===== src/rtl/hamming_pkg.sv =====
// Shared constants, FSM encoding and Hamming(11,7) field helpers for the receive path.
package hamming_pkg;

  localparam int CW_W   = 11;
  localparam int DATA_W = 7;
  localparam int CHK_W  = 4;

  typedef enum logic [1:0] {
    SHIFT = 2'd0,
    CHECK = 2'd1,
    HOLD  = 2'd2
  } state_t;

  // Recompute check bits from the data positions and compare with the received ones.
  function automatic logic hamming_check(input logic [CW_W-1:0] cw);
    logic r1, r2, r4, r8;
    r1 = cw[10] ^ cw[8] ^ cw[6] ^ cw[4] ^ cw[2];
    r2 = cw[10] ^ cw[9] ^ cw[6] ^ cw[5] ^ cw[2];
    r4 = cw[6] ^ cw[5] ^ cw[4];
    r8 = cw[10] ^ cw[9] ^ cw[8];
    return ({cw[7], cw[3], cw[1], cw[0]} == {r8, r4, r2, r1});
  endfunction

  function automatic logic [DATA_W-1:0] hamming_data(input logic [CW_W-1:0] cw);
    return {cw[10:8], cw[6:4], cw[2]};
  endfunction

  function automatic logic [CHK_W-1:0] hamming_chk(input logic [CW_W-1:0] cw);
    return {cw[7], cw[3], cw[1], cw[0]};
  endfunction

endpackage


===== src/rtl/hamming_sat_cnt.sv =====
// Saturating event counter with synchronous clear; clear has priority over increment.
module hamming_sat_cnt #(
  parameter int CNT_W = 8
) (
  input  logic             clk,
  input  logic             rst_n,
  input  logic             inc,
  input  logic             clr,
  output logic [CNT_W-1:0] cnt
);

  function automatic logic [CNT_W-1:0] sat_inc(input logic [CNT_W-1:0] v);
    return (&v) ? v : v + {{(CNT_W-1){1'b0}}, 1'b1};
  endfunction

  always_ff @(posedge clk or negedge rst_n) begin
    if (!rst_n) begin
      cnt <= '0;
    end else if (clr) begin
      cnt <= '0;
    end else if (inc) begin
      cnt <= sat_inc(cnt);
    end
  end

endmodule


===== src/rtl/hamming_rx_ctrl.sv =====
// Serial Hamming(11,7) receive sequencer: assemble, check, hold for handshake, count.
module hamming_rx_ctrl
  import hamming_pkg::*;
#(
  parameter int CNT_W = 8
) (
  input  logic              clk,
  input  logic              rst_n,
  input  logic              rx_bit,
  input  logic              rx_valid,
  output logic              rx_ready,
  input  logic              rx_abort,
  output logic [DATA_W-1:0] out_data,
  output logic [CHK_W-1:0]  out_chk,
  output logic              out_err,
  output logic              out_valid,
  input  logic              out_ready,
  output logic [CNT_W-1:0]  ok_cnt,
  output logic [CNT_W-1:0]  err_cnt,
  input  logic              stats_clr
);

  state_t            state, state_nxt;
  logic [3:0]        bit_cnt;
  logic [CW_W-1:0]   cw_p0;
  logic [DATA_W-1:0] data_p1;
  logic [CHK_W-1:0]  chk_p1;
  logic              err_p1;
  logic              vld_p1;
  logic              cw_ok;
  logic              ok_inc;
  logic              err_inc;

  always_ff @(posedge clk or negedge rst_n) begin
    if (!rst_n) state <= SHIFT;
    else        state <= state_nxt;
  end

  always_comb begin
    state_nxt = state;
    rx_ready  = 1'b0;
    vld_p1    = 1'b0;
    case (state)
      SHIFT: begin
        rx_ready = 1'b1;
        if (!rx_abort && rx_valid && bit_cnt == 4'd10) state_nxt = CHECK;
      end
      CHECK: state_nxt = HOLD;
      HOLD: begin
        vld_p1 = 1'b1;
        if (out_ready) state_nxt = SHIFT;
      end
      default: state_nxt = SHIFT;
    endcase
  end

  // Stage p0: bit assembly; abort wins over a bit presented in the same cycle.
  always_ff @(posedge clk or negedge rst_n) begin
    if (!rst_n) begin
      bit_cnt <= 4'd0;
      cw_p0   <= '0;
    end else if (state == SHIFT) begin
      if (rx_abort) begin
        bit_cnt <= 4'd0;
        cw_p0   <= '0;
      end else if (rx_valid) begin
        cw_p0   <= {cw_p0[CW_W-2:0], rx_bit};
        bit_cnt <= (bit_cnt == 4'd10) ? 4'd0 : bit_cnt + 4'd1;
      end
    end
  end

  assign cw_ok = hamming_check(cw_p0);

  // Stage p1: result registers, loaded once per codeword in CHECK and held through HOLD.
  always_ff @(posedge clk or negedge rst_n) begin
    if (!rst_n) begin
      data_p1 <= '0;
      chk_p1  <= '0;
      err_p1  <= 1'b0;
    end else if (state == CHECK) begin
      data_p1 <= hamming_data(cw_p0);
      chk_p1  <= hamming_chk(cw_p0);
      err_p1  <= ~cw_ok;
    end
  end

  assign out_data  = data_p1;
  assign out_chk   = chk_p1;
  assign out_err   = err_p1;
  assign out_valid = vld_p1;

  assign ok_inc  = (state == CHECK) &&  cw_ok;
  assign err_inc = (state == CHECK) && !cw_ok;

  hamming_sat_cnt #(.CNT_W(CNT_W)) u_ok_cnt (
    .clk   (clk),
    .rst_n (rst_n),
    .inc   (ok_inc),
    .clr   (stats_clr),
    .cnt   (ok_cnt)
  );

  hamming_sat_cnt #(.CNT_W(CNT_W)) u_err_cnt (
    .clk   (clk),
    .rst_n (rst_n),
    .inc   (err_inc),
    .clr   (stats_clr),
    .cnt   (err_cnt)
  );

endmodule


===== config.mk =====
export PLATFORM = ihp-sg13g2
export DESIGN_NAME = hamming_rx_ctrl
export DESIGN_NICKNAME = d
export VERILOG_FILES = /design/src/rtl/hamming_pkg.sv /design/src/rtl/hamming_sat_cnt.sv /design/src/rtl/hamming_rx_ctrl.sv
export SDC_FILE = /design/constraint.sdc
export NUM_CORES = 1
export LEC_CHECK = 0
export ABC_AREA = 0
export BUFFER_PORTS_ARGS = -buffer_cell sg13g2_buf_2
export CAP_MARGIN = 20
export CORE_ASPECT_RATIO = 0.75
export CORE_UTILIZATION = 48
export DETAILED_ROUTE_END_ITERATION = 12
export PLACE_DENSITY = 0.71
export SYNTH_ARGS = -nofsm -noshare
export SYNTH_HDL_FRONTEND = slang
export SYNTH_HIERARCHICAL = 1
export SYNTH_SLANG_ARGS = --single-unit
export TNS_END_PERCENT = 20

===== constraint.sdc =====
create_clock -name clk -period 2.6 [get_ports clk]
set_clock_uncertainty 0.2 [all_clocks]
set_input_delay 0.26 -clock clk [delete_from_list [all_inputs] [get_ports clk]]
set_output_delay 0.26 -clock clk [all_outputs]
set_load 0.005 [all_outputs]

# [After elaboration in Yosys (flattened, before gate mapping)]
# Cells that the tools add are included.
[classes] addsub=3 n_eq_ne=8 muxes=16 bitwise=12 reduce_logical=16
[op_table] operator="two-way mux 8 bit" count=6
[op_table] operator="two-way mux 11 bit" count=2
[op_table] operator="adder 8 x 1 -> 8 bit (second input constant)" count=2
[op_table] operator="AND reduction 8 bit" count=2
[op_table] operator="two-way mux 4 bit" count=3
[op_table] operator="bitwise XOR 1 bit" count=11
[op_table] operator="inequality test 2 bit (second input constant)" count=4
[op_table] operator="AND reduction 2 bit" count=4
[op_table] operator="case mux 2 bit (3 select lines)" count=1
[op_table] operator="nonzero test 2 bit" count=3
[op_table] operator="adder 4 x 1 -> 4 bit (second input constant)" count=1
[op_table] operator="equality test 4 bit" count=1
[op_table] operator="equality test 4 bit (second input constant)" count=1
[op_table] operator="logical AND 1 bit" count=4
[op_table] operator="two-way mux 2 bit" count=2
[op_table] operator="equality test 2 x 1 -> 1 bit (second input constant)" count=1
[op_table] operator="equality test 2 bit (second input constant)" count=1
[op_table] operator="zero test 1 bit" count=2
[op_table] operator="zero test 2 bit" count=1
[op_table] operator="two-way mux 1 bit" count=2
[op_table] operator="inverter 1 bit" count=1
[totals] register_bits=45 out_inout_bits=30 wordCells=63

# [Depth between registers and ports, before layout]
# Gate-level depths: netlist (run 1).
[depth] word_depth=9 depth_mapped=9 ltp_nobuf=8

# [Hierarchy]
# Netlist (run 1), hierarchy kept.
[modules_own_cells] module="hamming_rx_ctrl" n_inst=1 cells_each=121 area_per_inst_um2=2434.4
[modules_own_cells] module="hamming_sat_cnt" n_inst=2 cells_each=43 area_per_inst_um2=743.9

# [Worst setup path after synthesis (run 1)]
# OpenSTA, ideal clock, no wires.
[synth_path] path_kind="register to register" from="register cw_p0[6]" to="register u_ok_cnt.cnt[6]" setup_time_ps=119 t_arrival_ps=1264 t_required_ps=2281 path_slack_ps=1017 path_stages_with_launch=10 path_buffers=1 cell_sequence="dfrbpq_1 -> xnor2_1 -> xnor2_1 -> or3_1 -> a21oi_2 -> and2_1 -> and4_1 -> buf_8 -> and4_1 -> nor3_1"
[synth_between] elab_chain_cells=7 word_cells_on_any_way=12
[synth_lines] item="from (decl)" line="hamming_rx_ctrl.sv:25" source="logic [CW_W-1:0] cw_p0;"
[synth_lines] item="from (signal assigned)" line="hamming_rx_ctrl.sv:67" source="cw_p0 <= {cw_p0[CW_W-2:0], rx_bit};"
[synth_lines] item="bitwise XOR 1 bit, on equally long branches (3 in series)" line="hamming_pkg.sv:17, hamming_pkg.sv:18"
[synth_lines] item="equality test 4 bit *" line="hamming_pkg.sv:21" source="return ({cw[7], cw[3], cw[1], cw[0]} == {r8, r4, r2, r1});"
[synth_lines] item="logical AND 1 bit *" line="hamming_rx_ctrl.sv:93" source="assign ok_inc = (state == CHECK) && cw_ok;"
[synth_lines] item="net ok_inc" line="hamming_rx_ctrl.sv:31" source="logic ok_inc;"
[synth_lines] item="nonzero test 2 bit (no source line) *"
[synth_lines] item="AND reduction 2 bit (no source line) *"
[synth_lines] item="to (signal assigned)" line="hamming_sat_cnt.sv:22" source="cnt <= sat_inc(cnt);"
[synth_lines] item="to (decl)" line="hamming_sat_cnt.sv:9" source="output logic [CNT_W-1:0] cnt"
# Mark *: on every way through the listed nets, which the timed path passes. The rest lies on a longest branch.
# A chain may end at the register's enable or synchronous reset.

# [Worst setup path after layout (run 1)]
[layout_path] from="register cw_p0[6]" to="register u_err_cnt.cnt[6]"
[layout_between] elab_chain_cells=8 word_cells_on_any_way=13
[layout_lines] item="bitwise XOR 1 bit, on equally long branches (3 in series)" line="hamming_pkg.sv:17, hamming_pkg.sv:18"
[layout_lines] item="equality test 4 bit *" line="hamming_pkg.sv:21"
[layout_lines] item="zero test 1 bit *" line="hamming_rx_ctrl.sv:94" source="assign err_inc = (state == CHECK) && !cw_ok;"
[layout_lines] item="logical AND 1 bit *" line="hamming_rx_ctrl.sv:94"
[layout_lines] item="net err_inc" line="hamming_rx_ctrl.sv:32" source="logic err_inc;"
[layout_lines] item="nonzero test 2 bit (no source line) *"
[layout_lines] item="AND reduction 2 bit (no source line) *"
[layout_lines] item="to (signal assigned)" line="hamming_sat_cnt.sv:22"
[layout_lines] item="to (decl)" line="hamming_sat_cnt.sv:9"
# Marks and branches as above.

==> flow_summary_export.csv, run 1 <==
group,metric,value,unit
place,placed_area,0.00421,mm²
power,leakagePower,234,nW
worst_setup_path,arrival,1.69,ns
synthesis,post_synth_inst_count,207,
worst_setup_path,cp-end-kind,"flop",
power,peakVddDrop,1.34,mV
layout,layout_common_cells,"dfrbpq_1 (45), buf_2 (36), inv_1 (22)",
floorplan,initial_core_util,0.500,
drt,drtIter0Drc,65,
synthesis,synth_area,0.00392,mm²
floorplan,chipWidth,139,µm
worst_setup_path,path_class,"flop to flop",
global_routing,grt_max_degree,9,
status,status,"complete, no violations",
timing,worstMarginPinSlew,0.243,ns
clocking,clockBufferDepth,2,
drt,metal2_length,3460,µm
synthesis,synth-simple-area-share,0.165,
floorplan,dieHeight,113,µm
layout,final_nets,268,
layout,area_growth,11.9,%
global_routing,antenna_found_initial,0,
synthesis,synthXorXnorAreaFrac,0.0444,
place,port_buffers,36,
layout,n_antenna_cell,0,
drt,route.metal3.wl,2740,µm
drt,first_pass_iters,4,
floorplan,dieArea,0.0158,mm²
worst_setup_path,critPathMaxFanout,8,
layout,multi_input_area,0.00147,mm²
place,gp_congestion,0.456,
drt,postRouteAntennaNets,0,
global_routing,grt_usage,0.0582,
layout,fin_cells,262,
timing,period_minus_slack,1.77,ns
timing,min_period_over_period,0.682,
synthesis,synth.area.top_cells,"dfrbpq_1 (56%), mux2_1 (4.6%), xnor2_1 (4.4%), a21oi_1 (4.4%), a22oi_1 (3.6%)",
clocking,cts_tree,"done",
clocking,cts-root-buf,"buf_4",
timing,fin_ws,0.828,ns
floorplan,nWellTaps,0,
place,dp_hpwl,4730,µm
floorplan,num_rows,20,
global_routing,grt_pass1_vias,1682,
synthesis,synthMuxAreaShare,0.0513,
timing,final-setup-viol-count,0,
synthesis,yosysUniqueCellTypes,29,
global_routing,grt_first_pass_wirelength,10300,µm
layout,seq_area,0.00220,mm²
drt,wl_per_cell,24.0,µm
synthesis,yosys.area.top_type,"dfrbpq_1",
place,pre_cts_ws,0.839,ns
layout,layout-drive-gt1-share,0.191,
clocking,htree_levels,3,
clocking,clk_pin_slew,0.05,ns
clocking,post_cts_resized,0,
clocking,cts_buffers,9,
drt,vias,1619,
layout,fillers,444,
power,total_power,1.26,mW
floorplan,core_region_area,0.00784,mm²
synthesis,ys.flop_type,"dfrbpq_1",
synthesis,synth_compound_area_frac,0.115,
timing,clock.fmax,564,MHz
hold_path,hold_path_class,"input pin to flop",
drt,drc_errors,0,
worst_setup_path,cp.required,2.52,ns
drt,totalWireLength,6290,µm
power,powerDensity,286,mW/mm²
timing,slew_headroom,0.903,
timing,holdWs,0.0107,ns
layout,final_util,0.560,
timing,finalMaxSlewViolations,0,
worst_setup_path,critPathLaunchType,"flop",
timing,setup-tns-final,0,ns
drt,wl_metal4,91,µm
timing,final_hold_viol_count,0,
synthesis,synth_comb_area_leader,"simple AND/OR/NAND/NOR gates",
synthesis,ys_seq_area_frac,0.562,
place,dp_cells,248,
flow_run,drv_cap,0,
synthesis,synth.top_cell.area_share,0.562,
clocking,clock_sinks,45,
timing,drv_fanout,0,
synthesis,synth_warnings,5,
layout,final_common_cell,"dfrbpq_1",
floorplan,io-pin-count,37,
synthesis,syn_nets,214,
synthesis,syn_avg_cell_area,19.0,µm²
drt,via_per_inst,6.18,
layout,fin_area,0.00439,mm²
timing,rsz0062_at_grt,"no",
clocking,clk_latency,0.23,ns
global_routing,overflow,0,
synthesis,yosys_register_bits,45,
[Yosys cell counts (2+ instances only)]
cell	number
a21oi_1	19
a22oi_1	13
and2_1	9
and3_1	6
and4_1	7
buf_2	2
buf_8	4
dfrbpq_1	45
inv_1	19
mux2_1	10
nand2_1	5
nand2b_1	2
nand3_1	8
nand4_1	4
nor2_1	4
nor2b_1	5
nor3_1	11
o21ai_1	12
xnor2_1	12
[worst paths after layout]
check	from	end	slack [ns]	cells past startpoint
worst max-delay path	cw_p0[6]$_DFFE_PN0P_	u_err_cnt/cnt[6]$_DFFE_PN0P_	0.83	8
worst max register to register	cw_p0[6]$_DFFE_PN0P_	u_err_cnt/cnt[6]$_DFFE_PN0P_	0.83	8
max in group asynchronous	rst_n	u_err_cnt/cnt[4]$_DFFE_PN0P_	1.27	4
worst min-delay path	rx_bit	cw_p0[0]$_DFFE_PN0P_	0.01	3
min in group asynchronous	rst_n	cw_p0[0]$_DFFE_PN0P_	0.38	2
worst min register to register	u_err_cnt/cnt[4]$_DFFE_PN0P_	u_err_cnt/cnt[4]$_DFFE_PN0P_	0.11	2
[metal layers]
layer,vias up,global-route usage,share of wire
Metal1,876,-,-
Metal5,-,0,0
Metal3,23,0.0915,0.44
Metal4,0,0,0.014
Metal2,720,0.150,0.55
[worst max-delay path: stages, from the launching register on]
cell and delay [ns]:
dfrbpq_1 0.24, xnor2_1 0.17, xnor2_1 0.14, or3_1 0.12
a21oi_2 0.07, nor2_1 0.17, and4_1 0.31, and4_1 0.20
nor3_1 0.04
[power breakdown]
group | total (mW) | switching, mW | internal [mW]
clock | 0.279 | 0.148 | 0.131
combinational | 0.0349 | 0.0226 | 0.0122
sequential | 0.942 | 0.00322 | 0.939
total | 1.26 | 0.174 | 1.08
[what timing repair did]
| action | in CTS | in global routing |
|---|---|---|
| hold endpoints to repair | 4 | 1 |
| setup endpoints to repair | 0 | 0 |
| hold buffers | 1 | 1 |
| setup buffers | 0 | 0 |
[cell families (layout without fill, tap and decap cells)]
logic type,after synthesis,in the layout
buf+inv,28,83
compound gates,46,46
mux,11,11
flops,45,45
xor+xnor,12,12
simple gates,65,65
[final cells by class]
type | instances | share of cell area
Clock buffer | 9 | 0.0298
Clock inverter | 3 | 0.00372
Inverter | 20 | 0.0252
Multi-Input combinational cell | 134 | 0.336
Sequential cell | 45 | 0.502
Timing Repair Buffer | 51 | 0.103
[state kept, by name (all words and copies together) (netlist names)]
name,count
state,2
out_err,1
u_ok_cnt/cnt,8
out_data,7
cw_p0,11
out_chk,4
u_err_cnt/cnt,8
bit_cnt,4
Note: power is estimated with default switching activity, not from simulation.
==> run 2, diff against run 1 <==
ABC_AREA = 1   (was 0)
PLACE_DENSITY = 0.74   (was 0.71)
clock period = 1.5 ns   (was 2.6 ns; I/O delays follow)
==> run 2 against run 1 <==
  * The flow now finishes with violations (setup timing)
  * Global-route usage is 0.33 points higher
  * Largest power group unchanged
  * Clock-buffer cell count stayed put
  * Via count is 20% higher
  * Synthesized cell count is 28% higher
  * Die area is 2.4% higher
  * Synthesized area is 3.3% higher
==> flow_summary_export.csv, run 2 <==
group,metric,value,unit
synthesis,yosys.area.top_type,"dfrbpq_1",
timing,holdWs,0.0454,ns
layout,largest_reg_flops,11,
hold_path,hold_path_class,"input pin to asynchronous set/reset pin",
synthesis,synth_warnings,5,
timing,fin_ws,-0.00387,ns
floorplan,initial_core_util,0.508,
worst_setup_path,critPathMaxFanout,6,
timing,finalMaxSlewViolations,0,
timing,rsz0062_at_grt,"yes",
synthesis,synth.area.top_cells,"dfrbpq_1 (54%), nand2_1 (9.0%), nor2_1 (5.2%), nand3_1 (5.1%), inv_1 (4.8%)",
worst_setup_path,rr_worst_depth,13,
synthesis,post_synth_inst_count,265,
drt,wl_per_cell,20.2,µm
floorplan,core_region_area,0.00798,mm²
global_routing,overflow,0,
worst_setup_path,cp-end-kind,"flop",
place,gp_congestion,0.467,
power,powerDensity,500,mW/mm²
power,leakagePower,215,nW
layout,n_antenna_cell,0,
worst_setup_path,critPathLaunchType,"flop",
worst_setup_path,rr_endpoint,"u_err_cnt/cnt[4]$_DFFE_PN0P_",
layout,final_nets,354,
worst_setup_path,path_class,"flop to flop",
power,total_power,2.44,mW
clocking,clk_pin_slew,0.05,ns
synthesis,yosys_register_bits,45,
worst_setup_path,cp.required,1.41,ns
timing,clock.fmax,665,MHz
layout,area_growth,20.3,%
layout,layout_common_cells,"dfrbpq_1 (41), nand2_1 (39), inv_1 (38)",
status,violations,"setup timing",
worst_setup_path,regToRegSetupSlack,-0.004,ns
synthesis,synth.top_cell.area_share,0.544,
timing,worstMarginPinSlew,0.296,ns
drt,drc_errors,0,
timing,min_period_over_period,1.00,
timing,final_hold_viol_count,0,
synthesis,syn_nets,272,
timing,setup-tns-final,-0.00387,ns
drt,drtIter0Drc,119,
clocking,clock_sinks,45,
clocking,cts_buffers,9,
synthesis,syn_avg_cell_area,15.3,µm²
synthesis,synthMostInstantiatedCell,"nand2_1",
flow_run,drv_cap,0,
place,port_buffers,36,
layout,final_common_cell,"dfrbpq_1",
clocking,clk_latency,0.23,ns
drt,vias,1943,
timing,period_minus_slack,1.50,ns
global_routing,antenna_found_initial,0,
floorplan,chipWidth,141,µm
worst_setup_path,reg2reg_from,"cw_p0[10]$_DFFE_PN0P_",
worst_setup_path,arrival,1.41,ns
global_routing,grt_first_pass_wirelength,11200,µm
synthesis,ys.flop_type,"dfrbpq_1",
clocking,cts-root-buf,"buf_4",
power,peakVddDrop,7.99,mV
layout,top_register,"cw_p0",
global_routing,grt_max_degree,9,
synthesis,ys_seq_area_frac,0.544,
synthesis,synth_commonest_cells,"nand2_1 (50), dfrbpq_1 (45), inv_1 (36), nor2_1 (29), nand3_1 (23)",
layout,largest_registers,"cw_p0 (11), u_err_cnt/cnt (8), u_ok_cnt/cnt (8)",
synthesis,yosysUniqueCellTypes,20,
place,dp_hpwl,5380,µm
global_routing,grt_pass1_vias,1924,
drt,via_per_inst,5.58,
timing,drv_fanout,0,
floorplan,io-pin-count,37,
timing,slew_headroom,0.882,
clocking,clockBufferDepth,2,
drt,first_pass_iters,4,
synthesis,synth_area,0.00405,mm²
floorplan,num_rows,20,
layout,layout-drive-gt1-share,0.218,
floorplan,nWellTaps,0,
status,status,"finished, violations left",
worst_setup_path,endpoint,"u_err_cnt/cnt[4]$_DFFE_PN0P_",
worst_setup_path,crit_start,"cw_p0[10]$_DFFE_PN0P_",
drt,postRouteAntennaNets,0,
drt,totalWireLength,7020,µm
clocking,cts_tree,"done",
timing,final-setup-viol-count,1,
floorplan,dieHeight,115,µm
floorplan,dieArea,0.0162,mm²
clocking,htree_levels,3,
global_routing,grt_usage,0.0616,
[run 2: changes by cell type after synthesis, moves of 5 or more]
cell     change
xor2_1       +5
nand2_1     +45
nor2b_1      -5
nand2_2      +6
and3_1       -6
and2_1       -9
nand3_1     +15
mux2_1      -10
and4_1       -7
inv_1       +17
nor2_1      +25
a22oi_1     -12
[run 2: worst min path at each step]
| stage | startpoint | endpoint | slack (ns) | cells after the start |
|---|---|---|---|---|
| 3_3_place_gp | out_data[2]$_DFFE_PN0P_ | out_data[2]$_DFFE_PN0P_ | 0.09 | 2 |
| 3_5_place_dp | out_chk[2]$_DFFE_PN0P_ | out_chk[2]$_DFFE_PN0P_ | 0.09 | 2 |
| 2_1_floorplan | stats_clr | u_err_cnt/cnt[7]$_DFFE_PN0P_ | 0.003 | 1 |
| 4_1_cts | rst_n | state[0]$_DFFE_PN0P_ | 0.04 | 2 |
| 5_1_grt | rst_n | state[0]$_DFFE_PN0P_ | 0.04 | 2 |
| 6_report | rst_n | state[0]$_DFFE_PN0P_ | 0.05 | 2 |
[run 2: timing repair]
item                                    in CTS  in global routing
gates cloned                                 0                  0
pin swaps                                    2                  6
resized for setup                            5                 12
hold buffers                                 5                  0
endpoints found under the setup margin       7                 15
setup buffers                                2                  3
hold endpoints to repair                    14                  0
[run 2: logic make-up after synthesis]
kind of cell / Yosys count / share of synthesized area
AOI/OAI and AO/OA: 32 / 0.0721
muxes: 1 / 0.00492
xor gates and xnor gates: 15 / 0.0537
DFF: 45 / 0.544
and+or+nand+nor: 130 / 0.265
buffers and inverters: 42 / 0.0600
[run 2: worst max-delay path: stages (launching register included)]
cell and delay [ns]:
dfrbpq_2 0.23, xnor2_1 0.15, nand2_2 0.08, nand2_2 0.04, nand2_2 0.05, nand2_2 0.03
nand3_1 0.10, buf_1 0.10, nand2_2 0.05, inv_4 0.04, nand2_2 0.05, buf_1 0.09
nand3_1 0.11, nand2_2 0.06
[run 2: layout make-up]
cell class	instances	area (µm²)
inverters	38	216
fillers	440	3110
clock inverters	3	16.3
clock buffers	9	131
multi-input cells	178	1650
flip-flops and latches	45	2210
repair buffers	75	657
[run 2: metrics by stage]
step                      cell area, µm²   util  cells  setup slack [ns]
after global placement              4560  0.571    326            0.0201
after floorplan                     4050      -    265            0.0617
after global routing                4880  0.611    348            -0.130
final                               4880  0.611    348          -0.00387
after CTS                           4810  0.603    345            0.0112
after detailed placement            4560  0.571    326           -0.0553
[run 2: per-layer routing]
layer | vias to the layer above | routed length (µm) | part of all wire | track usage
Metal1 | 1060 | - | - | -
Metal2 | 852 | 3730 | 0.53 | 0.154
Metal3 | 31 | 3110 | 0.44 | 0.0982
Metal4 | 0 | 174 | 0.025 | 0.00240
Metal5 | - | 0 | 0 | 0
[run 2: power breakdown]
part / total, mW / internal [mW] / switching, mW
logic: 0.178 / 0.0827 / 0.0955
clock network: 0.475 / 0.226 / 0.249
registers: 1.79 / 1.75 / 0.0378
